This run uses the ASAP7 PDK with modified .lib files. The gates' delay, capacitance and power values were changed, so the results differ from those of the original ASAP7. The other PDK files (.lef, .gds, wire RC) are unchanged.

--- src/rtl/nyan_audio_sequencer.sv ---
// Song-table sequencer with melody and bass square voices and decaying envelopes.
// Produces one 7-bit mixed sample per scanline strobe for the downstream PWM stage.
module nyan_audio_sequencer #(
    parameter int          SONG_LEN         = 288,
    parameter int          TICKS_PER_STEP   = 6,
    parameter int          MEL_DECAY_SHIFT  = 3,
    parameter int          BASS_DECAY_SHIFT = 2,
    parameter logic [63:0] NOTE_INC         = 64'h8E867F77716A645F
) (
    input  logic        clk,
    input  logic        reset,
    input  logic        sample_stb,
    input  logic        tick_stb,
    output logic [8:0]  song_addr,
    input  logic [11:0] song_data,
    output logic [8:0]  song_pos,
    output logic        beat_stb,
    output logic [6:0]  audio_sample
);

    localparam logic [8:0] POS_LAST  = 9'(SONG_LEN - 1);
    localparam logic [7:0] TICK_LAST = 8'(TICKS_PER_STEP - 1);
    localparam logic [5:0] VOL_MAX   = 6'd63;

    typedef enum logic [1:0] {
        IDLE  = 2'd0,
        FETCH = 2'd1,
        LATCH = 2'd2
    } state_t;

    state_t state;
    state_t state_next;

    logic [7:0]  tick_ctr;
    logic        pending_tick;
    logic        init_fetch;

    logic [2:0]  mel_note;
    logic [1:0]  mel_oct;
    logic [2:0]  bass_note;
    logic [1:0]  bass_oct;
    logic [5:0]  mel_vol;
    logic [5:0]  bass_vol;
    logic [12:0] mel_pha;
    logic [15:0] bass_pha;

    // Song word fields
    logic        rom_mel_trig;
    logic [1:0]  rom_mel_oct;
    logic [2:0]  rom_mel_note;
    logic        rom_bass_trig;
    logic [1:0]  rom_bass_oct;
    logic [2:0]  rom_bass_note;

    assign rom_mel_trig  = song_data[11];
    assign rom_mel_oct   = song_data[10:9];
    assign rom_mel_note  = song_data[8:6];
    assign rom_bass_trig = song_data[5];
    assign rom_bass_oct  = song_data[4:3];
    assign rom_bass_note = song_data[2:0];

    logic        do_tick;
    logic        step_adv;
    logic [8:0]  pos_next;
    logic [7:0]  mel_inc;
    logic [7:0]  bass_inc;
    logic [12:0] mel_sum;
    logic [15:0] bass_sum;
    logic        mel_bit;
    logic        bass_bit;
    logic [6:0]  mix;
    logic [5:0]  mel_vol_decayed;
    logic [5:0]  bass_vol_decayed;

    // Next-state and datapath control
    always_comb begin
        state_next = state;
        do_tick    = (state == IDLE) && (tick_stb || pending_tick);
        step_adv   = do_tick && (tick_ctr == TICK_LAST);
        pos_next   = (song_pos == POS_LAST) ? 9'd0 : song_pos + 9'd1;

        case (state)
            IDLE:    if (step_adv) state_next = FETCH;
            FETCH:   state_next = LATCH;
            LATCH:   state_next = IDLE;
            default: state_next = FETCH;
        endcase
    end

    // Oscillator, envelope and mix arithmetic
    always_comb begin
        mel_inc  = NOTE_INC[{mel_note, 3'b000} +: 8];
        bass_inc = NOTE_INC[{bass_note, 3'b000} +: 8];
        mel_sum  = mel_pha + {5'd0, mel_inc};
        bass_sum = bass_pha + {8'd0, bass_inc};

        case (mel_oct)
            2'd2:    mel_bit = mel_sum[10];
            2'd1:    mel_bit = mel_sum[11];
            default: mel_bit = mel_sum[12];
        endcase

        case (bass_oct)
            2'd3:    bass_bit = bass_sum[12];
            2'd2:    bass_bit = bass_sum[13];
            2'd1:    bass_bit = bass_sum[14];
            default: bass_bit = bass_sum[15];
        endcase

        mix = {1'b0, (mel_bit ? mel_vol : 6'd0)} + {1'b0, (bass_bit ? bass_vol : 6'd0)};

        mel_vol_decayed  = mel_vol - (mel_vol >> MEL_DECAY_SHIFT);
        bass_vol_decayed = bass_vol - (bass_vol >> BASS_DECAY_SHIFT);
    end

    always_ff @(posedge clk or posedge reset) begin
        if (reset) begin
            state <= FETCH;
        end else begin
            state <= state_next;
        end
    end

    // Step position, tick counting and deferred ticks
    always_ff @(posedge clk or posedge reset) begin
        if (reset) begin
            song_pos     <= POS_LAST;
            song_addr    <= POS_LAST;
            tick_ctr     <= 8'd0;
            pending_tick <= 1'b0;
            init_fetch   <= 1'b1;
            beat_stb     <= 1'b0;
        end else begin
            // High during the LATCH cycle of every fetch except the post-reset one
            beat_stb <= (state == FETCH) && !init_fetch;

            if (state == LATCH) begin
                init_fetch <= 1'b0;
            end

            if (state != IDLE) begin
                if (tick_stb) begin
                    pending_tick <= 1'b1;
                end
            end else begin
                pending_tick <= 1'b0;
            end

            if (do_tick) begin
                if (step_adv) begin
                    tick_ctr  <= 8'd0;
                    song_pos  <= pos_next;
                    song_addr <= pos_next;
                end else begin
                    tick_ctr <= tick_ctr + 8'd1;
                end
            end
        end
    end

    // Note latch and envelopes
    always_ff @(posedge clk or posedge reset) begin
        if (reset) begin
            mel_note  <= 3'd0;
            mel_oct   <= 2'd0;
            bass_note <= 3'd0;
            bass_oct  <= 2'd0;
            mel_vol   <= 6'd0;
            bass_vol  <= 6'd0;
        end else if (state == LATCH) begin
            mel_note  <= rom_mel_note;
            mel_oct   <= rom_mel_oct;
            bass_note <= rom_bass_note;
            bass_oct  <= rom_bass_oct;
            if (rom_mel_trig && !init_fetch) begin
                mel_vol <= VOL_MAX;
            end
            if (rom_bass_trig && !init_fetch) begin
                bass_vol <= VOL_MAX;
            end
        end else if (do_tick && !step_adv) begin
            mel_vol  <= mel_vol_decayed;
            bass_vol <= bass_vol_decayed;
        end
    end

    // Phases advance and the sample is taken from the post-add phase bits
    always_ff @(posedge clk or posedge reset) begin
        if (reset) begin
            mel_pha      <= 13'd0;
            bass_pha     <= 16'd0;
            audio_sample <= 7'd0;
        end else if (sample_stb) begin
            mel_pha      <= mel_sum;
            bass_pha     <= bass_sum;
            audio_sample <= mix;
        end
    end

endmodule

--- config.mk ---
export PLATFORM = asap7
export DESIGN_NAME = nyan_audio_sequencer
export DESIGN_NICKNAME = d
export VERILOG_FILES = /design/src/rtl/nyan_audio_sequencer.sv
export SDC_FILE = /design/constraint.sdc
export NUM_CORES = 1
export LEC_CHECK = 0
export BUFFER_PORTS_ARGS = -buffer_cell BUFx2_ASAP7_75t_R
export CORE_MARGIN = 1
export CORE_UTILIZATION = 50
export CORNER = TC
export CTS_BUF_LIST = BUFx4_ASAP7_75t_R
export CTS_CLUSTER_SIZE = 8
export DETAILED_ROUTE_END_ITERATION = 12
export PLACE_DENSITY_LB_ADDON = 0.15
export RECOVER_POWER = 25
export SLEW_MARGIN = 10
export SYNTH_ARGS = -nofsm -noshare
export SYNTH_HDL_FRONTEND = slang
export SYNTH_SLANG_ARGS = --single-unit
export TC_NLDM_LIB_FILES = /design/modified/asap7sc7p5t_AO_RVT_TT_nldm_211120.lib /design/modified/asap7sc7p5t_INVBUF_RVT_TT_nldm_220122.lib /design/modified/asap7sc7p5t_OA_RVT_TT_nldm_211120.lib /design/modified/asap7sc7p5t_SIMPLE_RVT_TT_nldm_211120.lib /design/modified/asap7sc7p5t_SEQ_RVT_TT_nldm_220123.lib
--- constraint.sdc ---
# times in ps, capacitances in fF
create_clock -name clk -period 620 [get_ports clk]
set_clock_uncertainty 10 [all_clocks]
set_input_delay 62 -clock clk [delete_from_list [all_inputs] [get_ports clk]]
set_output_delay 62 -clock clk [all_outputs]
set_load 0.5 [all_outputs]
--- asap7_excerpts/config.mk ---
# Excerpt of asap7/config.mk
# A value set with ?= is a default, which the design's own settings replace.
export DONT_USE_CELLS          = *x1p*_ASAP7* *xp*_ASAP7*
export DONT_USE_CELLS          += SDF* ICG*
export MIN_ROUTING_LAYER       ?= M2
export MIN_CLK_ROUTING_LAYER   ?= M4
export MAX_ROUTING_LAYER       ?= M7
--- asap7_excerpts/tech.lef ---
# Excerpt of asap7/lef/asap7_tech_1x_201209.lef
LAYER M2
  TYPE ROUTING ;
  DIRECTION HORIZONTAL ;
  WIDTH 0.018 ;
  PITCH 0.045 0.036 ;
END M2
LAYER M3
  TYPE ROUTING ;
  DIRECTION VERTICAL ;
  PITCH 0.036 ;
  WIDTH 0.018 ;
END M3
LAYER M4
  TYPE ROUTING ;
  DIRECTION HORIZONTAL ;
  PITCH 0.048 ;
  WIDTH 0.024 ;
END M4
LAYER M5
  TYPE ROUTING ;
  DIRECTION VERTICAL ;
  PITCH 0.048 ;
  WIDTH 0.024 ;
END M5
LAYER M6
  TYPE ROUTING ;
  DIRECTION HORIZONTAL ;
  PITCH 0.064 ;
  WIDTH 0.032 ;
END M6
LAYER M7
  TYPE ROUTING ;
  DIRECTION VERTICAL ;
  PITCH 0.064 ;
  WIDTH 0.032 ;
  TYPE ROUTING ;
  DIRECTION VERTICAL ;
END M7
# Excerpt of asap7/lef/asap7sc7p5t_28_R_1x_220121a.lef
SITE asap7sc7p5t
  CLASS CORE ;
  SIZE 0.054 BY 0.270 ;
END asap7sc7p5t
--- asap7_excerpts/setRC.tcl ---
# Excerpt of asap7/setRC.tcl
# kohm/um and fF/um, for estimates until the routed wires are extracted.
set_layer_rc -layer M2 -resistance 4.62311E-02 -capacitance 1.84542E-01
set_layer_rc -layer M3 -resistance 3.63251E-02 -capacitance 1.53955E-01
set_layer_rc -layer M4 -resistance 2.03083E-02 -capacitance 1.89434E-01
set_layer_rc -layer M5 -resistance 1.93005E-02 -capacitance 1.71593E-01
set_layer_rc -layer M6 -resistance 1.18619E-02 -capacitance 1.76146E-01
set_layer_rc -layer M7 -resistance 1.25311E-02 -capacitance 1.47030E-01
set_wire_rc -signal -resistance 3.23151E-02 -capacitance 1.73323E-01
set_wire_rc -clock -resistance 5.13971E-02 -capacitance 1.44549E-01
--- asap7_excerpts/modified/cells.lib ---
/* modified .lib (not the original values) */
/* Excerpt of the modified library that the flow read. It holds, for a selection of cell families,
   the type with the most instances after synthesis of run 1. It also covers part of the worst setup
   path after layout of run 1. Delay tables are given for some arcs of that path, cut to the rows
   and columns near its slews and loads. Of an arc's conditions, only those that set its delay on
   the path are kept. The other tables are samples, cut to their first index points. Units and
   nominal conditions, the same in each file, are given once. Everything else is left out. */
/* /design/modified/asap7sc7p5t_AO_RVT_TT_nldm_211120.lib (modified) */
library (asap7sc7p5t_AO_RVT_TT_nldm_211120) {
  delay_model : table_lookup;
  capacitive_load_unit (1,ff);
  leakage_power_unit : "1pW";
  time_unit : "1ps";
  voltage_unit : "1V";
  nom_voltage : 0.7;
  lu_table_template (delay_template_7x7_x1) {
    variable_1 : input_net_transition;
    variable_2 : total_output_net_capacitance;
  }
  cell (AO21x1_ASAP7_75t_R) {
    area : 0.08748;
    leakage_power () {
      value : 76.4398;
    }
    pin (Y) {
      direction : output;
      function : "(A1 * A2) + (B)";
    }
    pin (A1) {
      direction : input;
      capacitance : 0.622748;
    }
    pin (A2) {
      direction : input;
      capacitance : 0.638422;
    }
    pin (B) {
      direction : input;
      capacitance : 0.639225;
    }
  }
  cell (AO221x2_ASAP7_75t_R) {
    area : 0.16038;
    pin (Y) {
      direction : output;
      function : "(A1 * A2) + (B1 * B2) + (C)";
      timing () {
        related_pin : "B2";
        timing_sense : positive_unate;
        timing_type : combinational;
        when : "(A1 * !A2 * B1 * !C)";
        cell_rise (delay_template_7x7_x1) {
          index_1 ("5, 10");
          index_2 ("1.44, 2.88, 5.76");
          values ( \
            "29.6957, 34.1974, 41.6285", \
            "30.9149, 35.4232, 42.8574" \
          );
        }
      }
    }
    pin (A1) {
      direction : input;
      capacitance : 0.527912;
    }
    pin (A2) {
      direction : input;
      capacitance : 0.48959;
    }
    pin (B1) {
      direction : input;
      capacitance : 0.579666;
    }
    pin (B2) {
      direction : input;
      capacitance : 0.542882;
    }
    pin (C) {
      direction : input;
      capacitance : 0.539037;
    }
  }
}
/* /design/modified/asap7sc7p5t_INVBUF_RVT_TT_nldm_220122.lib (modified) */
library (asap7sc7p5t_INVBUF_RVT_TT_nldm_211120) {
  lu_table_template (delay_template_7x7_x1) {
    variable_1 : input_net_transition;
    variable_2 : total_output_net_capacitance;
  }
  cell (BUFx2_ASAP7_75t_R) {
    area : 0.0729;
    leakage_power () {
      value : 95.4982;
    }
    pin (Y) {
      direction : output;
      function : "A";
      timing () {
        related_pin : "A";
        timing_sense : positive_unate;
        timing_type : combinational;
        cell_rise (delay_template_7x7_x1) {
          index_1 ("5, 10");
          index_2 ("1.44, 2.88, 5.76");
          values ( \
            "10.6262, 12.7067, 16.4557", \
            "11.7417, 13.7784, 17.5962" \
          );
        }
      }
    }
    pin (A) {
      direction : input;
      capacitance : 0.571679;
    }
  }
  cell (INVx1_ASAP7_75t_R) {
    area : 0.04374;
    leakage_power () {
      value : 40.4155;
    }
    pin (Y) {
      direction : output;
      function : "!A";
    }
    pin (A) {
      direction : input;
      capacitance : 0.768711;
    }
  }
  cell (INVx3_ASAP7_75t_R) {
    area : 0.0729;
    pin (Y) {
      direction : output;
      function : "!A";
      timing () {
        related_pin : "A";
        timing_sense : negative_unate;
        timing_type : combinational;
        cell_fall (delay_template_7x7_x1) {
          index_1 ("20, 40, 80");
          index_2 ("5.76, 11.52, 23.04");
          values ( \
            "13.9224, 19.9399, 31.4254", \
            "18.5908, 26.1873, 38.1225", \
            "24.8597, 35.3633, 50.8122" \
          );
        }
      }
    }
    pin (A) {
      direction : input;
      capacitance : 2.19091;
    }
  }
}
/* /design/modified/asap7sc7p5t_OA_RVT_TT_nldm_211120.lib (modified) */
library (asap7sc7p5t_OA_RVT_TT_nldm_211120) {
  lu_table_template (delay_template_7x7_x1) {
    variable_1 : input_net_transition;
    variable_2 : total_output_net_capacitance;
  }
  power_lut_template (power_template_7x7_x1) {
    variable_1 : input_transition_time;
    variable_2 : total_output_net_capacitance;
  }
  cell (OA211x2_ASAP7_75t_R) {
    area : 0.11664;
    pin (Y) {
      direction : output;
      function : "(A1 * B * C) + (A2 * B * C)";
      timing () {
        related_pin : "A2";
        timing_sense : positive_unate;
        timing_type : combinational;
        cell_rise (delay_template_7x7_x1) {
          index_1 ("20, 40");
          index_2 ("2.88, 5.76, 11.52");
          values ( \
            "19.4709, 23.3982, 30.3616", \
            "22.6411, 26.5782, 33.5398" \
          );
        }
      }
    }
    pin (A1) {
      direction : input;
      capacitance : 0.561306;
    }
    pin (A2) {
      direction : input;
      capacitance : 0.594444;
    }
    pin (B) {
      direction : input;
      capacitance : 0.452884;
    }
    pin (C) {
      direction : input;
      capacitance : 0.465122;
    }
  }
  cell (OA21x2_ASAP7_75t_R) {
    area : 0.10206;
    leakage_power () {
      value : 170.709;
    }
    pin (Y) {
      direction : output;
      function : "(A1 * B) + (A2 * B)";
      internal_power () {
        related_pin : "B";
        when : "(!A1 * A2)";
        rise_power (power_template_7x7_x1) {
          index_1 ("5, 10");
          index_2 ("1.44, 2.88");
          values ( \
            "0.127008, 0.133145", \
            "0.1243, 0.130253" \
          );
        }
      }
    }
    pin (A1) {
      direction : input;
      capacitance : 0.637887;
    }
    pin (A2) {
      direction : input;
      capacitance : 0.672625;
    }
    pin (B) {
      direction : input;
      capacitance : 0.658552;
    }
  }
}
/* /design/modified/asap7sc7p5t_SIMPLE_RVT_TT_nldm_211120.lib (modified) */
library (asap7sc7p5t_SIMPLE_RVT_TT_nldm_211120) {
  lu_table_template (delay_template_7x7_x1) {
    variable_1 : input_net_transition;
    variable_2 : total_output_net_capacitance;
  }
  power_lut_template (power_template_7x7_x1) {
    variable_1 : input_transition_time;
    variable_2 : total_output_net_capacitance;
  }
  cell (AND2x2_ASAP7_75t_R) {
    area : 0.08748;
    leakage_power () {
      value : 76.3909;
    }
    pin (Y) {
      direction : output;
      function : "(A * B)";
    }
    pin (A) {
      direction : input;
      capacitance : 0.608991;
    }
    pin (B) {
      direction : input;
      capacitance : 0.663166;
    }
  }
  cell (AND3x1_ASAP7_75t_R) {
    area : 0.08748;
    pin (Y) {
      direction : output;
      function : "(A * B * C)";
      timing () {
        related_pin : "C";
        timing_sense : positive_unate;
        timing_type : combinational;
        cell_rise (delay_template_7x7_x1) {
          index_1 ("10, 20, 40, 80");
          index_2 ("1.44, 2.88");
          values ( \
            "26.6254, 32.7634", \
            "28.2799, 34.4031", \
            "31.1237, 37.3389", \
            "35.4222, 41.753" \
          );
        }
      }
    }
    pin (A) {
      direction : input;
      capacitance : 0.743091;
    }
    pin (B) {
      direction : input;
      capacitance : 0.696799;
    }
    pin (C) {
      direction : input;
      capacitance : 0.695885;
    }
  }
  cell (FAx1_ASAP7_75t_R) {
    area : 0.20412;
    leakage_power () {
      value : 116.704;
    }
    pin (CON) {
      direction : output;
      function : "(!A * !B) + (!A * !CI) + (!B * !CI)";
      timing () {
        related_pin : "B";
        timing_sense : negative_unate;
        timing_type : combinational;
        when : "(A * !CI)";
        cell_fall (delay_template_7x7_x1) {
          index_1 ("20, 40, 80");
          index_2 ("2.88, 5.76");
          values ( \
            "25.5622, 38.2893", \
            "30.5169, 43.3546", \
            "39.8097, 53.843" \
          );
        }
      }
    }
    pin (SN) {
      direction : output;
      function : "(A * B * !CI) + (A * !B * CI) + (!A * B * CI) + (!A * !B * !CI)";
    }
    pin (A) {
      direction : input;
      capacitance : 1.97312;
    }
    pin (B) {
      direction : input;
      capacitance : 2.15645;
    }
    pin (CI) {
      direction : input;
      capacitance : 1.61402;
    }
  }
  cell (NAND2x1_ASAP7_75t_R) {
    area : 0.08748;
    leakage_power () {
      value : 85.7614;
    }
    pin (Y) {
      direction : output;
      function : "(!A) + (!B)";
      timing () {
        related_pin : "A";
        timing_sense : negative_unate;
        timing_type : combinational;
        cell_rise (delay_template_7x7_x1) {
          index_1 ("20, 40");
          index_2 ("2.88, 5.76");
          values ( \
            "18.9328, 27.7644", \
            "24.7518, 33.6656" \
          );
        }
      }
    }
    pin (A) {
      direction : input;
      capacitance : 0.901067;
    }
    pin (B) {
      direction : input;
      capacitance : 0.901201;
    }
  }
  cell (NOR2x1_ASAP7_75t_R) {
    area : 0.08748;
    leakage_power () {
      value : 62.3677;
    }
    pin (Y) {
      direction : output;
      function : "(!A * !B)";
      timing () {
        related_pin : "B";
        timing_sense : negative_unate;
        timing_type : combinational;
        cell_rise (delay_template_7x7_x1) {
          index_1 ("10, 20");
          index_2 ("1.44, 2.88, 5.76");
          values ( \
            "9.03787, 13.0444, 21.0215", \
            "11.2359, 15.3523, 23.3567" \
          );
        }
      }
    }
    pin (A) {
      direction : input;
      capacitance : 1.0314;
    }
    pin (B) {
      direction : input;
      capacitance : 1.0477;
    }
  }
  cell (OR3x1_ASAP7_75t_R) {
    area : 0.08748;
    leakage_power () {
      value : 52.3568;
    }
    pin (Y) {
      direction : output;
      function : "(A) + (B) + (C)";
      timing () {
        related_pin : "B";
        timing_sense : positive_unate;
        timing_type : combinational;
        cell_fall (delay_template_7x7_x1) {
          index_1 ("10, 20, 40");
          index_2 ("0.72, 1.44, 2.88, 5.76");
          values ( \
            "29.9991, 33.764, 39.9987, 50.8062", \
            "32.5144, 36.2809, 42.512, 53.3212", \
            "37.2187, 41.0311, 47.3133, 58.1577" \
          );
        }
      }
    }
    pin (A) {
      direction : input;
      capacitance : 0.579679;
    }
    pin (B) {
      direction : input;
      capacitance : 0.542001;
    }
    pin (C) {
      direction : input;
      capacitance : 0.542281;
    }
  }
  cell (TIEHIx1_ASAP7_75t_R) {
    area : 0.04374;
    leakage_power () {
      value : 0.438416;
    }
    pin (H) {
      direction : output;
      function : "1";
    }
  }
  cell (XNOR2x2_ASAP7_75t_R) {
    area : 0.16038;
    leakage_power () {
      value : 163.211;
    }
    pin (Y) {
      direction : output;
      function : "(A * B) + (!A * !B)";
      internal_power () {
        related_pin : "B";
        when : "!A";
        rise_power (power_template_7x7_x1) {
          index_1 ("5, 10, 20");
          index_2 ("1.44, 2.88");
          values ( \
            "0.440722, 0.447776", \
            "0.437159, 0.44392", \
            "0.431912, 0.438673" \
          );
        }
      }
    }
    pin (A) {
      direction : input;
      capacitance : 1.32281;
    }
    pin (B) {
      direction : input;
      capacitance : 1.27887;
    }
  }
  cell (XOR2x2_ASAP7_75t_R) {
    area : 0.16038;
    pin (Y) {
      direction : output;
      function : "(A * !B) + (!A * B)";
      timing () {
        related_pin : "B";
        timing_sense : negative_unate;
        timing_type : combinational;
        when : "A";
        cell_rise (delay_template_7x7_x1) {
          index_1 ("20, 40");
          index_2 ("1.44, 2.88");
          values ( \
            "27.1724, 29.9012", \
            "31.4033, 34.1796" \
          );
        }
      }
    }
    pin (A) {
      direction : input;
      capacitance : 1.25234;
    }
    pin (B) {
      direction : input;
      capacitance : 1.32196;
    }
  }
}
/* /design/modified/asap7sc7p5t_SEQ_RVT_TT_nldm_220123.lib (modified) */
library (asap7sc7p5t_SEQ_RVT_TT_nldm_220123) {
  lu_table_template (delay_template_7x7) {
    variable_1 : input_net_transition;
    variable_2 : total_output_net_capacitance;
  }
  power_lut_template (passive_power_template_7x1) {
    variable_1 : input_transition_time;
  }
  cell (DFFASRHQNx1_ASAP7_75t_R) {
    area : 0.37908;
    leakage_power () {
      value : 187.561;
    }
    pin (QN) {
      direction : output;
      function : "IQN";
      timing () {
        related_pin : "CLK";
        timing_sense : non_unate;
        timing_type : rising_edge;
        cell_rise (delay_template_7x7) {
          index_1 ("5, 10, 20, 40");
          index_2 ("1.44, 2.88, 5.76");
          values ( \
            "51.3901, 59.1515, 71.9889", \
            "52.958, 60.7247, 73.5629", \
            "56.0272, 63.7854, 76.6193", \
            "61.0897, 68.8579, 81.6953" \
          );
        }
      }
    }
    pin (CLK) {
      direction : input;
      capacitance : 0.569366;
      internal_power () {
        when : "(!D * !RESETN * !SETN * !QN)";
        rise_power (passive_power_template_7x1) {
          index_1 ("5, 10");
          values ( \
            "0.19759, 0.19544" \
          );
        }
      }
    }
    pin (D) {
      direction : input;
      capacitance : 0.690865;
    }
    pin (RESETN) {
      direction : input;
      capacitance : 0.909942;
    }
    pin (SETN) {
      direction : input;
      capacitance : 1.32772;
    }
    ff (IQN,IQNN) {
      clear : "!SETN";
      clocked_on : "CLK";
      next_state : "!D";
      preset : "!RESETN";
    }
  }
}
(results with the modified .lib)
* After elaboration in Yosys (flattened, before gate mapping)
Cells that the tools add are included.
** Storage, ports and cells
- Register bits :: 80
- Bits of input ports :: 16
- Logic and storage cells :: 68
** Cells by class
- Add/subtract/negate cells :: 7
- Equal/unequal tests :: 13
- Shift operators :: 2
- Multiplexer cells :: 16
- Reduce and logical (&&, ||, !) cells :: 15
** Operators by type and width (count)
- $shiftx 64x7->8 const A :: 2
- $mux 6 :: 8
- $add 16x8->16 :: 1
- $add 13x8->13 :: 1
- $add 9x1->9 const B :: 1
- $eq 9x9->1 const B :: 1
- $mux 9 :: 1
- $add 8x1->8 const B :: 1
- $eq 2x2->1 const B :: 4
- $eq 8x3->1 const B :: 1
- $mux 8 :: 1
- $add 6x6->7 :: 1
- $eq 2x1->1 const B :: 3
- $logic_and 1x1->1 :: 6
- $pmux 2 s3 :: 1
- $reduce_and 2->1 :: 3
- $sub 6x3->6 :: 1
- $sub 6x4->6 :: 1
- $ne 2x1->1 const B :: 2
- $ne 2x2->1 const B :: 2
- $reduce_bool 2->1 :: 2
- $pmux 1 s3 :: 1
- $logic_not 1->1 :: 2
- $logic_not 2->1 :: 1
- 4 further kinds :: 5

* Logic depth before layout (Yosys ltp)
Gate-level depths: netlist of run 1.
- Depth after elaboration :: 7
- Mapped depth :: 20

* Least setup slack after synthesis of run 1
OpenSTA, ideal clock, no wires.
- Path kind :: flip-flop to flip-flop
- From :: register bass_note[0]
- To :: register audio_sample[6]
- Setup time :: 25.7 ps
- Arrival :: 549.7 ps
- Required time :: 584.3 ps
- Slack :: 34.6 ps
- Cell stages (with the launch flop) :: 21
- Path buffers :: 2
- Clock period less this slack :: 585.4 ps
- Path through :: DFFASRHQNx1 BUFx12f INVx3 NAND2x1 XNOR2x2 NOR2x1 FAx1 AO21x1 AO221x1 OR3x1 AO21x2 XOR2x2 AO221x2 OA211x2 BUFx2 AND3x1 FAx1 INVx1 AOI22x1 OR3x1 AOI22x1
** Between the ends
- Cells in the longest elaborated chain, start to end :: 5
** RTL lines
- from (decl) :: line 40 : logic [2:0] bass_note;
- from (signal assigned) :: line 173 : bass_note <= rom_bass_note;
- $shiftx 64x7->8 :: line 93 : bass_inc = NOTE_INC[{bass_note, 3'b000} +: 8];
- $add 16x8->16 :: line 95 : bass_sum = bass_pha + {8'd0, bass_inc};
- $pmux 1 s3 :: line 103 : case (bass_oct)
- $mux 6 :: line 110 : mix = {1'b0, (mel_bit ? mel_vol : 6'd0)} + {1'b0, (bass_bit ? bass_vol : 6'd0)};
- $add 6x6->7 :: line 110
- to (signal assigned) :: line 196 : audio_sample <= mix;
- to (decl) :: line 18 : output logic [6:0] audio_sample
Every way passes these cells.
A chain may end at the register's enable or synchronous reset.

* Worst setup path in the final report of run 1
Same ends and word-level chain as after synthesis.

* The excerpt's cells in the synthesized netlist of run 1
** Cells by type
- DFFASRHQNx1 :: count 80, area 30.326 um^2
- INVx1 :: count 56, area 2.449 um^2
- OA21x2 :: count 44, area 4.491 um^2
- AO21x1 :: count 44, area 3.849 um^2
- XNOR2x2 :: count 39, area 6.255 um^2
- OR3x1 :: count 38, area 3.324 um^2
- NAND2x1 :: count 34, area 2.974 um^2
- AND2x2 :: count 29, area 2.537 um^2
- BUFx2 :: count 29, area 2.114 um^2
- NOR2x1 :: count 20, area 1.750 um^2
- XOR2x2 :: count 19, area 3.047 um^2
- OA211x2 :: count 13, area 1.516 um^2
- AND3x1 :: count 10, area 0.875 um^2
- FAx1 :: count 8, area 1.633 um^2
- AO221x2 :: count 1, area 0.160 um^2
- INVx3 :: count 1, area 0.073 um^2
- TIEHIx1 :: count 1, area 0.044 um^2
- types not in the excerpt (26) :: count 97, area 11.883 um^2
- total :: count 563, area 79.301 um^2

* Worst setup path after layout of run 1, arc by arc
Loads are pin plus wire capacitance. Wire resistance can move a delay away from a plain table lookup.
** Launch
- Path kind :: flip-flop to flip-flop
- Clock arrival at the launching flip-flop :: 39.6 ps
** Arc by arc
- DFFASRHQNx1 :: pins CLK -> QN, edge in and out rise -> rise, input wire delay 0.0 ps, slew at the input 16.8 ps, fanout 2, load capacitance 2.97 fF, cell delay 63.1 ps, arrival at the output 102.8 ps
- INVx3 :: pins A -> Y, edge in and out rise -> fall, input wire delay 0.2 ps, slew at the input 36.8 ps, fanout 7, load capacitance 5.87 fF, cell delay 17.7 ps, arrival at the output 120.7 ps
- NAND2x1 :: pins A -> Y, edge in and out fall -> rise, input wire delay 0.6 ps, slew at the input 21.0 ps, fanout 3, load capacitance 3.99 fF, cell delay 22.5 ps, arrival at the output 143.8 ps
- XNOR2x2 :: pins B -> Y, edge in and out rise -> fall, input wire delay 0.2 ps, slew at the input 33.3 ps, fanout 4, load capacitance 5.30 fF, cell delay 35.2 ps, arrival at the output 179.3 ps
- NOR2x1 :: pins B -> Y, edge in and out fall -> rise, input wire delay 0.6 ps, slew at the input 19.1 ps, fanout 1, load capacitance 2.25 fF, cell delay 13.3 ps, arrival at the output 193.2 ps
- FAx1 :: pins B -> CON, edge in and out rise -> fall, input wire delay 0.2 ps, slew at the input 20.4 ps, fanout 4, load capacitance 3.82 fF, cell delay 29.6 ps, arrival at the output 222.9 ps
- AO21x1 :: pins A2 -> Y, edge in and out fall -> fall, input wire delay 0.5 ps, slew at the input 47.8 ps, fanout 1, load capacitance 0.85 fF, cell delay 31.9 ps, arrival at the output 255.4 ps
- AO221x1 :: pins B2 -> Y, edge in and out fall -> fall, input wire delay 0.1 ps, slew at the input 12.4 ps, fanout 3, load capacitance 2.67 fF, cell delay 40.2 ps, arrival at the output 295.7 ps
- OR3x1 :: pins B -> Y, edge in and out fall -> fall, input wire delay 0.2 ps, slew at the input 27.2 ps, fanout 2, load capacitance 2.10 fF, cell delay 40.8 ps, arrival at the output 336.8 ps
- AO21x2 :: pins A1 -> Y, edge in and out fall -> fall, input wire delay 0.1 ps, slew at the input 23.0 ps, fanout 4, load capacitance 4.30 fF, cell delay 38.2 ps, arrival at the output 375.1 ps
- XOR2x2 :: pins B -> Y, edge in and out fall -> rise, input wire delay 0.3 ps, slew at the input 23.2 ps, fanout 1, load capacitance 0.63 fF, cell delay 26.3 ps, arrival at the output 401.7 ps
- AO221x2 :: pins B2 -> Y, edge in and out rise -> rise, input wire delay 0.0 ps, slew at the input 7.4 ps, fanout 4, load capacitance 3.58 fF, cell delay 36.4 ps, arrival at the output 438.1 ps
- OA211x2 :: pins A2 -> Y, edge in and out rise -> rise, input wire delay 0.5 ps, slew at the input 26.3 ps, fanout 8, load capacitance 6.93 fF, cell delay 25.5 ps, arrival at the output 464.1 ps
- AND3x1 :: pins C -> Y, edge in and out rise -> rise, input wire delay 0.3 ps, slew at the input 22.7 ps, fanout 1, load capacitance 2.06 fF, cell delay 31.3 ps, arrival at the output 495.7 ps
- FAx1 :: pins A -> CON, edge in and out rise -> fall, input wire delay 0.1 ps, slew at the input 23.6 ps, fanout 2, load capacitance 2.26 fF, cell delay 21.9 ps, arrival at the output 517.7 ps
- INVx1 :: pins A -> Y, edge in and out fall -> rise, input wire delay 0.1 ps, slew at the input 31.8 ps, fanout 2, load capacitance 2.01 fF, cell delay 19.7 ps, arrival at the output 537.5 ps
- AOI22x1 :: pins B2 -> Y, edge in and out rise -> fall, input wire delay 0.1 ps, slew at the input 24.0 ps, fanout 2, load capacitance 1.46 fF, cell delay 18.4 ps, arrival at the output 556.0 ps
- OR3x1 :: pins B -> Y, edge in and out fall -> fall, input wire delay 0.1 ps, slew at the input 22.8 ps, fanout 1, load capacitance 1.21 fF, cell delay 35.7 ps, arrival at the output 591.8 ps
- AOI22x1 :: pins B1 -> Y, edge in and out fall -> rise, input wire delay 0.1 ps, slew at the input 16.1 ps, fanout 1, load capacitance 0.74 fF, cell delay 16.6 ps, arrival at the output 608.5 ps
** End of the path
- Arrival :: 608.6 ps
- Required time :: 632.4 ps
- Slack :: 23.8 ps

(results with the modified .lib)
==> impl_metrics.env, run 1 <==
export IMPL_yosysUniqueCellTypes=43
export IMPL_dp_cells=749
export IMPL_h_tree_depth=3
export IMPL_core_area_um2=156
export IMPL_path_class="flip-flop to flip-flop"
export IMPL_ys_seq_area_share_pct=38.2
export IMPL_period_needed_ps=596
export IMPL_critPathSlowestCell="DFFASRHQNx1"
export IMPL_drive_above_1_share_pct=36.3
export IMPL_gp_congestion=0.561
export IMPL_rrSetupSlack_ps=24
export IMPL_cts_resized=0
export IMPL_cts_buffers=9
export IMPL_fin_setup_tns_ps=0
export IMPL_die_x_um=14.6
export IMPL_grt_use_total_pct=8.09
export IMPL_wl_per_cell_um=1.74
export IMPL_p_per_area_nw_per_um2=13800
export IMPL_first_pass_iters=3
export IMPL_drv_cap=0
export IMPL_grt_pass1_wl_um=2250
export IMPL_endpoint_kind="flip-flop"
export IMPL_rr_worst_depth=18
export IMPL_leakage_nw=39.9
export IMPL_r2r_start="bass_note[0]"
export IMPL_clk_pin_slew_ps=17
export IMPL_ir_worst_vdd_v=0.00339
export IMPL_final_setup_viol_count=0
export IMPL_cp_required_ps=632
export IMPL_drcViolationCount=0
export IMPL_crit_buf_inv=2
export IMPL_final_net_count=692
export IMPL_crit_path_cell_trace="INVx3 -> NAND2x1 -> XNOR2x2 -> NOR2x1 -> FAx1 -> AO21x1 -> AO221x1 -> OR3x1 -> AO21x2 -> XOR2x2 -> AO221x2 -> OA211x2 -> AND3x1 -> FAx1 -> INVx1 -> AOI22x1 -> OR3x1 -> AOI22x1"
export IMPL_slew_violations=0
export IMPL_layout_core_utilization_pct=56.5
export IMPL_postRouteAntennaNets=0
export IMPL_routed_via_count=5197
export IMPL_crit_cells=18
export IMPL_cts_root_buf="BUFx4"
export IMPL_slew_headroom_pct=34.9
export IMPL_area_delta_synth_final_pct=10.8
export IMPL_cp_top_family="compound AO/OA/AOI/OAI gates"
export IMPL_grt_setup_unrepaired="no"
export IMPL_wl_um=1330
export IMPL_grt_max_degree=64
export IMPL_crit_start="bass_note[0]"
export IMPL_ys_warn_count=1
export IMPL_drt_iter0_drc=156
export IMPL_tightest_slew_ps=208
export IMPL_clock_path_buffers=2
export IMPL_synth_async_reset_ratio_pct=100
export IMPL_crit_end="audio_sample[6]"
export IMPL_start_kind="flip-flop"
export IMPL_hp_class="primary input to flip-flop"
export IMPL_crit_fanout=8
export IMPL_first_global_vias=4922
export IMPL_worst_ep_arrival_time_ps=609
export IMPL_fmax_ghz=1.68
export IMPL_viasPerCell=6.79
export IMPL_rows=46
export IMPL_seq_area_um2=30.3
export IMPL_fp_dieArea_um2=213
export IMPL_grt_overflow=0
export IMPL_fin_crit_sh_pct=96.2
export IMPL_synthCells=563
export IMPL_dp_hpwl_um=992
export IMPL_n_antenna_cell=0
export IMPL_clk_latency_ps=41
export IMPL_final_cells=765
export IMPL_cts_sinks=80
export IMPL_cts_tree="built"
export IMPL_hold_buffers=0
export IMPL_ys_ff_latch=80
export IMPL_multiInputGateArea_um2=43.4
export IMPL_r2r_end="audio_sample[6]"
export IMPL_max_stage_delay_ps=63
export IMPL_syn_cell_area_um2=79.3
export IMPL_cts_setup_buffers=0
export IMPL_ys_flop_type="DFFASRHQNx1"
export IMPL_ioPinCount=42
export IMPL_status="finished clean"
export IMPL_port_buffers=41
export IMPL_postSynthAreaPerCell_um2=0.141
export IMPL_die_height_um=14.6
export IMPL_finalHoldViolCount=0
export IMPL_whs_ps=20.2
export IMPL_start_util_pct=51.0
export IMPL_n_fill_cell=865
worst reg2reg max path: stages (launching register included):
cell         delay [ps]
DFFASRHQNx1          63
INVx3                18
NAND2x1              23
XNOR2x2              35
NOR2x1               14
FAx1                 30
AO21x1               32
AO221x1              40
OR3x1                41
AO21x2               38
XOR2x2               27
AO221x2              36
OA211x2              26
AND3x1               32
FAx1                 22
INVx1                20
AOI22x1              19
OR3x1                36
AOI22x1              17
sequential cells by signal, indices dropped and copies added (netlist names), 2 cells and up:
name          count
audio_sample      7
bass_note         3
bass_oct          2
bass_pha         16
bass_vol          6
mel_note          3
mel_oct           2
mel_pha          13
mel_vol           6
song_pos          9
state             2
tick_ctr          8
worst min-delay path by stage:
stage	start	endpoint	slack [ps]	cells after the start
finish	song_data[4]	bass_oct[1]	20	2
global route	song_data[3]	bass_oct[0]	18	2
CTS	reset	song_pos[7]	17	2
detailed placement	mel_vol[5]	mel_vol[5]	41	1
global placement	mel_vol[5]	mel_vol[5]	39	1
floorplan	mel_vol[5]	mel_vol[5]	38	1
cell type report:
| type | instances | share of cell area [%] |
|---|---|---|
| clock buffers | 11 | 1.28 |
| clock inverters | 5 | 0.448 |
| inverters | 60 | 3.10 |
| multi-input cells | 388 | 49.4 |
| flip-flops and latches | 80 | 34.5 |
| well taps | 92 | 3.05 |
| tie cells | 80 | 3.98 |
| repair buffers | 49 | 4.18 |
stage by stage:
step           setup slack (ps)  power (mW)  area, µm²
6_report                   23.8        1.21       87.9
5_1_grt                    4.61        1.27       87.9
4_1_cts                    24.1        1.21       87.9
3_5_place_dp               23.2        1.12       86.4
3_3_place_gp               35.4        1.11       86.4
2_1_floorplan              34.6        1.06       82.8
synthesized netlist by cell type (all sizes together) (6+ instances only):
library cell / instances / share of area (%)
AO21: 45 / 5.0
XNOR2: 40 / 8.1
AND3: 10 / 1.1
OR4: 11 / 1.4
INV: 60 / 3.4
OA211: 13 / 1.9
AND2: 31 / 3.6
NAND2: 34 / 3.8
BUF: 34 / 3.5
AND4: 6 / 0.77
OR2: 14 / 1.5
OR3: 38 / 4.2
DFFASRHQN: 80 / 38
FA: 8 / 2.1
OA21: 44 / 5.7
NOR2: 20 / 2.2
XOR2: 19 / 3.8
OAI21: 20 / 2.9
placed cells by master (no fill, tap or decap), types with 29 or more instances in the layout:
master,count
AND2x2,29
AO21x1,44
BUFx2,42
DFFASRHQNx1,80
INVx1,56
NAND2x1,34
OA21x2,44
OR3x1,38
TIEHIx1,80
XNOR2x2,39
layer usage:
layer,global-route usage [%],vias to the layer above,routed length [µm]
M2,17.9,2955,514
M5,2.59,0,32
M1,-,2000,-
M7,0,-,0
M6,0,0,0
M4,2.17,26,100
M3,16.8,216,684
power breakdown:
part / total, mW / internal (mW) / switching (mW)
Clock: 0.0877 / 0.0239 / 0.0637
Sequential: 0.301 / 0.190 / 0.111
Combinational: 0.820 / 0.428 / 0.392
logic make-up after synthesis:
family          Yosys count  synth area share, %
fa+ha+maj                11                 2.56
flops                    80                 38.2
compound gates          150                 21.0
other cells               1               0.0552
xor+xnor                 59                 12.0
simple gates            168                 19.3
buf+inv                  94                 6.91
Note: power is estimated with default switching activity, not from simulation.
==> run 2, diff against run 1 <==
RECOVER_POWER = 100   (was 25)
(results with the modified .lib)
==> run 2 against run 1 <==
Worst setup slack is the same. Non-clock buffer count is the same. Clock-buffer cell count is the same. Clock power hardly changed. Hold slack unchanged. Sequential share of layout area is essentially flat. Routed wire length unchanged. Register-to-register slack barely moved. Flip-flop and latch count is the same. Utilization is essentially flat. First-iteration DRC count stayed put. Critical path type unchanged.
==> impl_metrics.env, run 2 (synthesis results as in run 1) <==
export IMPL_status="finished clean"
export IMPL_crit_path_cell_trace="INVx3 -> NAND2x1 -> XNOR2x2 -> NOR2x1 -> FAx1 -> AO21x1 -> AO221x1 -> OR3x1 -> AO21x2 -> XOR2x2 -> AO221x2 -> OA211x2 -> AND3x1 -> FAx1 -> INVx1 -> AOI22x1 -> OR3x1 -> AOI22x1"
export IMPL_grt_overflow=0
export IMPL_start_kind="flip-flop"
export IMPL_grt_pass1_wl_um=2250
export IMPL_cts_buffers=9
export IMPL_port_buffers=41
export IMPL_fp_dieArea_um2=213
export IMPL_rr_worst_depth=18
export IMPL_layout_common_cells="80 x DFFASRHQNx1, 80 x TIEHIx1, 57 x INVx1"
export IMPL_largest_reg_flops=16
export IMPL_ioPinCount=42
export IMPL_worst_ep_arrival_time_ps=609
export IMPL_period_needed_ps=596
export IMPL_crit_buf_inv=2
export IMPL_layout_core_utilization_pct=56.5
export IMPL_min_from="song_data[4]"
export IMPL_fmax_ghz=1.68
export IMPL_rows=46
export IMPL_drive_above_1_share_pct=36.1
export IMPL_viasPerCell=6.79
export IMPL_tightest_slew_ps=208
export IMPL_first_pass_iters=3
export IMPL_dp_hpwl_um=992
export IMPL_cts_setup_buffers=0
export IMPL_n_fill_cell=866
export IMPL_crit_fanout=8
export IMPL_finalHoldViolCount=0
export IMPL_clk_latency_ps=41
export IMPL_dp_cells=749
export IMPL_h_tree_depth=3
export IMPL_n_antenna_cell=0
export IMPL_clock_path_buffers=2
export IMPL_grt_max_degree=64
export IMPL_hp_class="primary input to flip-flop"
export IMPL_r2r_end="audio_sample[6]"
export IMPL_hold_buffers=0
export IMPL_final_net_count=692
export IMPL_cts_resized=0
export IMPL_cts_root_buf="BUFx4"
export IMPL_endpoint_kind="flip-flop"
export IMPL_m2_length_um=514
export IMPL_final_cells=765
export IMPL_grt_setup_unrepaired="no"
export IMPL_die_height_um=14.6
export IMPL_routed_via_count=5197
export IMPL_path_class="flip-flop to flip-flop"
export IMPL_cp_required_ps=632
export IMPL_critPathSlowestCell="DFFASRHQNx1"
export IMPL_crit_cells=18
export IMPL_cp_top_family="compound AO/OA/AOI/OAI gates"
export IMPL_clk_pin_slew_ps=17
export IMPL_cts_sinks=80
export IMPL_r2r_start="bass_note[0]"
export IMPL_slew_violations=0
export IMPL_total_power_mw=1.21
export IMPL_first_global_vias=4922
export IMPL_leakage_nw=39.9
export IMPL_largest_register="bass_pha"
export IMPL_postRouteAntennaNets=0
export IMPL_core_area_um2=156
export IMPL_fin_setup_tns_ps=0
export IMPL_drcViolationCount=0
export IMPL_ir_worst_vdd_v=0.00339
export IMPL_m4_length_um=100
export IMPL_start_util_pct=51.0
export IMPL_fin_crit_sh_pct=96.2
export IMPL_grt_use_total_pct=8.09
export IMPL_gp_congestion=0.561
export IMPL_p_per_area_nw_per_um2=13800
export IMPL_drv_cap=0
export IMPL_wl_um=1330
export IMPL_holdPathEnd="bass_oct[1]"
export IMPL_hold_depth=2
export IMPL_drt_iter0_drc=156
export IMPL_reg_top3="bass_pha x16, mel_pha x13, song_pos x9"
export IMPL_final_setup_viol_count=0
export IMPL_area_delta_synth_final_pct=10.8
export IMPL_wl_per_cell_um=1.74
export IMPL_rrSetupSlack_ps=24
export IMPL_max_stage_delay_ps=63
export IMPL_slew_headroom_pct=34.9
export IMPL_wl_m3_um=684
export IMPL_cts_tree="built"
export IMPL_die_x_um=14.6
run 2: stage by stage:
stage                     instance area (µm²)  hold WS (ps)  setup slack (ps)
after floorplan                          82.8          37.8              34.6
after CTS                                87.9          16.9              24.1
after global routing                     87.8          17.5              4.61
final                                    87.8          20.2              23.8
after detailed placement                 86.4          40.7              23.2
after global placement                   86.4          39.1              35.4
run 2: cell type report:
class	instances	area, µm²	area share [%]
inverter	60	2.71	3.09
clock buffer	11	1.12	1.28
tap	92	2.68	3.05
timing repair buffer	49	3.66	4.17
clock inverter	5	0.394	0.448
multi-input combinational	388	43.4	49.5
sequential	80	30.3	34.5
tie	80	3.50	3.98
run 2: power breakdown:
| part | switching, mW | internal [mW] |
|---|---|---|
| registers | 0.111 | 0.190 |
| clock network | 0.0637 | 0.0239 |
| logic | 0.392 | 0.428 |
run 2: worst max-delay path by stage:
stage / slack [ps] / endpoint / start
5_1_grt: 5 / audio_sample[6] / bass_note[0]
3_3_place_gp: 35 / audio_sample[6] / bass_note[0]
4_1_cts: 24 / audio_sample[6] / bass_note[0]
6_report: 24 / audio_sample[6] / bass_note[0]
3_5_place_dp: 23 / audio_sample[6] / bass_note[0]
2_1_floorplan: 35 / audio_sample[6] / bass_note[0]
run 2: metal layers:
metal | share of wire (%) | global-route usage, % | up-vias
M1 | - | - | 2000
M2 | 39 | 17.9 | 2955
M3 | 51 | 16.8 | 216
M4 | 7.5 | 2.17 | 26
M5 | 2.4 | 2.59 | 0
M6 | 0 | 0 | 0
M7 | 0 | 0 | -
==> run 3, diff against run 2 <==
ABC_AREA = 1   (was default)
(results with the modified .lib)
==> run 3 against run 2 <==
The run now ends with max-slew violations unresolved. Routed wire length shrank 6.9%. Die area is essentially flat. Flip-flop and latch count is the same. Worst setup slack gained 130 ps. Synthesized cell count grew 6.2%. Critical path depth grew 1. Sequential power shrank 12%. Final area shrank 0.37%. Via count shrank 4.0%. Largest power group unchanged.
==> impl_metrics.env, run 3 <==
export IMPL_status="finished, violations left"
export IMPL_violations="max-slew violations"
export IMPL_grt_overflow=0
export IMPL_tightest_slew_ps=379
export IMPL_rr_worst_depth=19
export IMPL_cts_buffers=9
export IMPL_drt_iter0_drc=91
export IMPL_rrSetupSlack_ps=155
export IMPL_worst_ep_arrival_time_ps=490
export IMPL_clk_latency_ps=42
export IMPL_grt_max_degree=45
export IMPL_area_delta_synth_final_pct=10.3
export IMPL_holdPathEnd="pending_tick"
export IMPL_setup_slack_ps=155
export IMPL_yosys_area_top_type="DFFASRHQNx1"
export IMPL_h_tree_depth=3
export IMPL_syn_cell_area_um2=79.3
export IMPL_hold_depth=2
export IMPL_whs_ps=17.4
export IMPL_synth_most_common_cell="INVx1"
export IMPL_ys_flop_type="DFFASRHQNx1"
export IMPL_crit_buf_inv=1
export IMPL_synthTopCellsByArea="DFFASRHQNx1 38%, NOR2x1 9.5%, OA21x2 6.9%"
export IMPL_layout_common_cells="103 x INVx1, 88 x NOR2x1, 80 x DFFASRHQNx1, 80 x TIEHIx1, 54 x OA21x2"
export IMPL_wl_um=1240
export IMPL_cts_root_buf="BUFx4"
export IMPL_first_pass_iters=2
export IMPL_globalRoutem4Util_pct=1.91
export IMPL_ioPinCount=42
export IMPL_wl_m3_um=632
export IMPL_fin_crit_sh_pct=75.0
export IMPL_period_needed_ps=465
export IMPL_fmax_ghz=2.15
export IMPL_path_class="flip-flop to flip-flop"
export IMPL_grt_busiest_layer="M2"
export IMPL_rows=46
export IMPL_leakage_nw=41.9
export IMPL_ir_worst_vdd_v=0.00307
export IMPL_cp_required_ps=645
export IMPL_grt_use_total_pct=7.59
export IMPL_min_from="tick_stb"
export IMPL_pre_cts_slack_ps=146
export IMPL_grt_pass1_wl_um=2110
export IMPL_final_setup_viol_count=0
export IMPL_largest_register="bass_pha"
export IMPL_die_height_um=14.6
export IMPL_gp_congestion=0.545
export IMPL_p_per_area_nw_per_um2=12800
export IMPL_first_global_vias=4811
export IMPL_final_net_count=729
export IMPL_dp_hpwl_um=946
export IMPL_n_antenna_cell=0
export IMPL_largest_reg_flops=16
export IMPL_cts_resized=0
export IMPL_start_util_pct=51.0
export IMPL_hp_class="primary input to flip-flop"
export IMPL_ys_warn_count=1
export IMPL_routed_via_count=4991
export IMPL_final_common_cell="INVx1"
export IMPL_postRouteAntennaNets=0
export IMPL_finalHoldViolCount=0
export IMPL_drcViolationCount=0
export IMPL_crit_fanout=8
export IMPL_cp_top_family="compound AO/OA/AOI/OAI gates"
export IMPL_m2_length_um=500
export IMPL_start_kind="flip-flop"
export IMPL_cts_sinks=80
export IMPL_critPathSlowestCell="DFFASRHQNx1"
export IMPL_use_m2_pct=16.8
export IMPL_synthTopCellsByCount="101 x INVx1, 86 x NOR2x1, 80 x DFFASRHQNx1"
export IMPL_synth_top_area_share_pct=38.2
export IMPL_path_common_cell="OAI21x1"
export IMPL_core_area_um2=156
export IMPL_max_stage_delay_ps=92
export IMPL_slew_headroom_pct=-18.6
export IMPL_cts_tree="built"
export IMPL_fin_setup_tns_ps=0
export IMPL_crit_path_cell_trace="XOR2x1 -> OAI21x1 -> NOR2x1 -> FAx1 -> INVx1 -> OA21x2 -> OAI21x1 -> NOR2x1 -> OAI21x1 -> OAI21x1 -> XOR2x2 -> OA21x2 -> OAI21x1 -> NOR3x1 -> FAx1 -> NOR2x1 -> OAI22x1 -> AND2x2 -> OAI22x1"
export IMPL_ys_ff_latch=80
export IMPL_drive_above_1_share_pct=25.2
export IMPL_cts_setup_buffers=0
export IMPL_synthCells=598
export IMPL_port_buffers=41
export IMPL_clk_pin_slew_ps=22
export IMPL_postSynthAreaPerCell_um2=0.133
export IMPL_clock_path_buffers=2
export IMPL_r2r_start="bass_note[2]"
export IMPL_slew_violations=38
export IMPL_fp_dieArea_um2=213
export IMPL_viasPerCell=6.22
export IMPL_r2r_end="audio_sample[4]"
export IMPL_drv_cap=0
export IMPL_synth_async_reset_ratio_pct=100
export IMPL_reg_top3="bass_pha x16, mel_pha x13, song_pos x9"
export IMPL_wl_per_cell_um=1.54
export IMPL_gr_usage_m3_pct=15.8
export IMPL_grt_setup_unrepaired="no"
export IMPL_total_power_mw=1.12
export IMPL_yosysUniqueCellTypes=40
export IMPL_ys_seq_area_share_pct=38.2
export IMPL_die_x_um=14.6
export IMPL_m4_length_um=76
export IMPL_hold_buffers=0
export IMPL_endpoint_kind="flip-flop"
==> run 3: layout make-up <==
class                      count  area [µm²]
clock buffer                   9       0.919
clock inverter                 7       0.583
fill                         862        68.1
inverter                     104        4.56
multi-input combinational    387        41.8
sequential                    80        30.3
tap                           92        2.68
tie                           80        3.50
timing repair buffer          43        3.15
==> run 3: stage by stage <==
stage          util, %  cell area, µm²  std cells
6_report          56.3            87.5        802
5_1_grt           56.3            87.5        802
4_1_cts           56.4            87.8        802
3_5_place_dp      55.5            86.3        786
3_3_place_gp      55.5            86.3        786
2_1_floorplan        -            82.8        677
==> run 3: cells by family (layout without fill, tap and decap cells) <==
logic type               Yosys count  in the layout  share of synthesized area, %
AO/OA/AOI/OAI                    137            137                          18.1
XOR/XNOR                          47             47                          9.61
adder cells (fa/ha/maj)            9              9                          2.22
buffers and inverters            130            163                          8.82
flip-flops                        80             80                          38.2
other                              1             80                        0.0551
AND/OR/NAND/NOR                  194            194                          22.9
==> run 3: how the worst max path moves through the flow <==
| stage | to | cells past startpoint | start |
|---|---|---|---|
| 2_1_floorplan | init_fetch | 1 | reset |
| 6_report | audio_sample[4] | 19 | bass_note[2] |
| 3_3_place_gp | audio_sample[4] | 19 | bass_note[2] |
| 5_1_grt | audio_sample[4] | 20 | bass_note[1] |
| 3_5_place_dp | audio_sample[4] | 19 | bass_note[2] |
| 4_1_cts | audio_sample[4] | 19 | bass_note[2] |
==> run 3: report_power, final <==
group / leakage, nW / internal (mW) / switching (mW)
Sequential: 8.96 / 0.180 / 0.0855
Combinational: 31.7 / 0.333 / 0.432
Clock: 1.28 / 0.0221 / 0.0673
==> run 3: routing by layer <==
metal,share of wire (%),vias up
M4,6.1,28
M7,0,-
M6,0,0
M3,51,190
M5,2.3,0
M2,40,2797
M1,-,1976
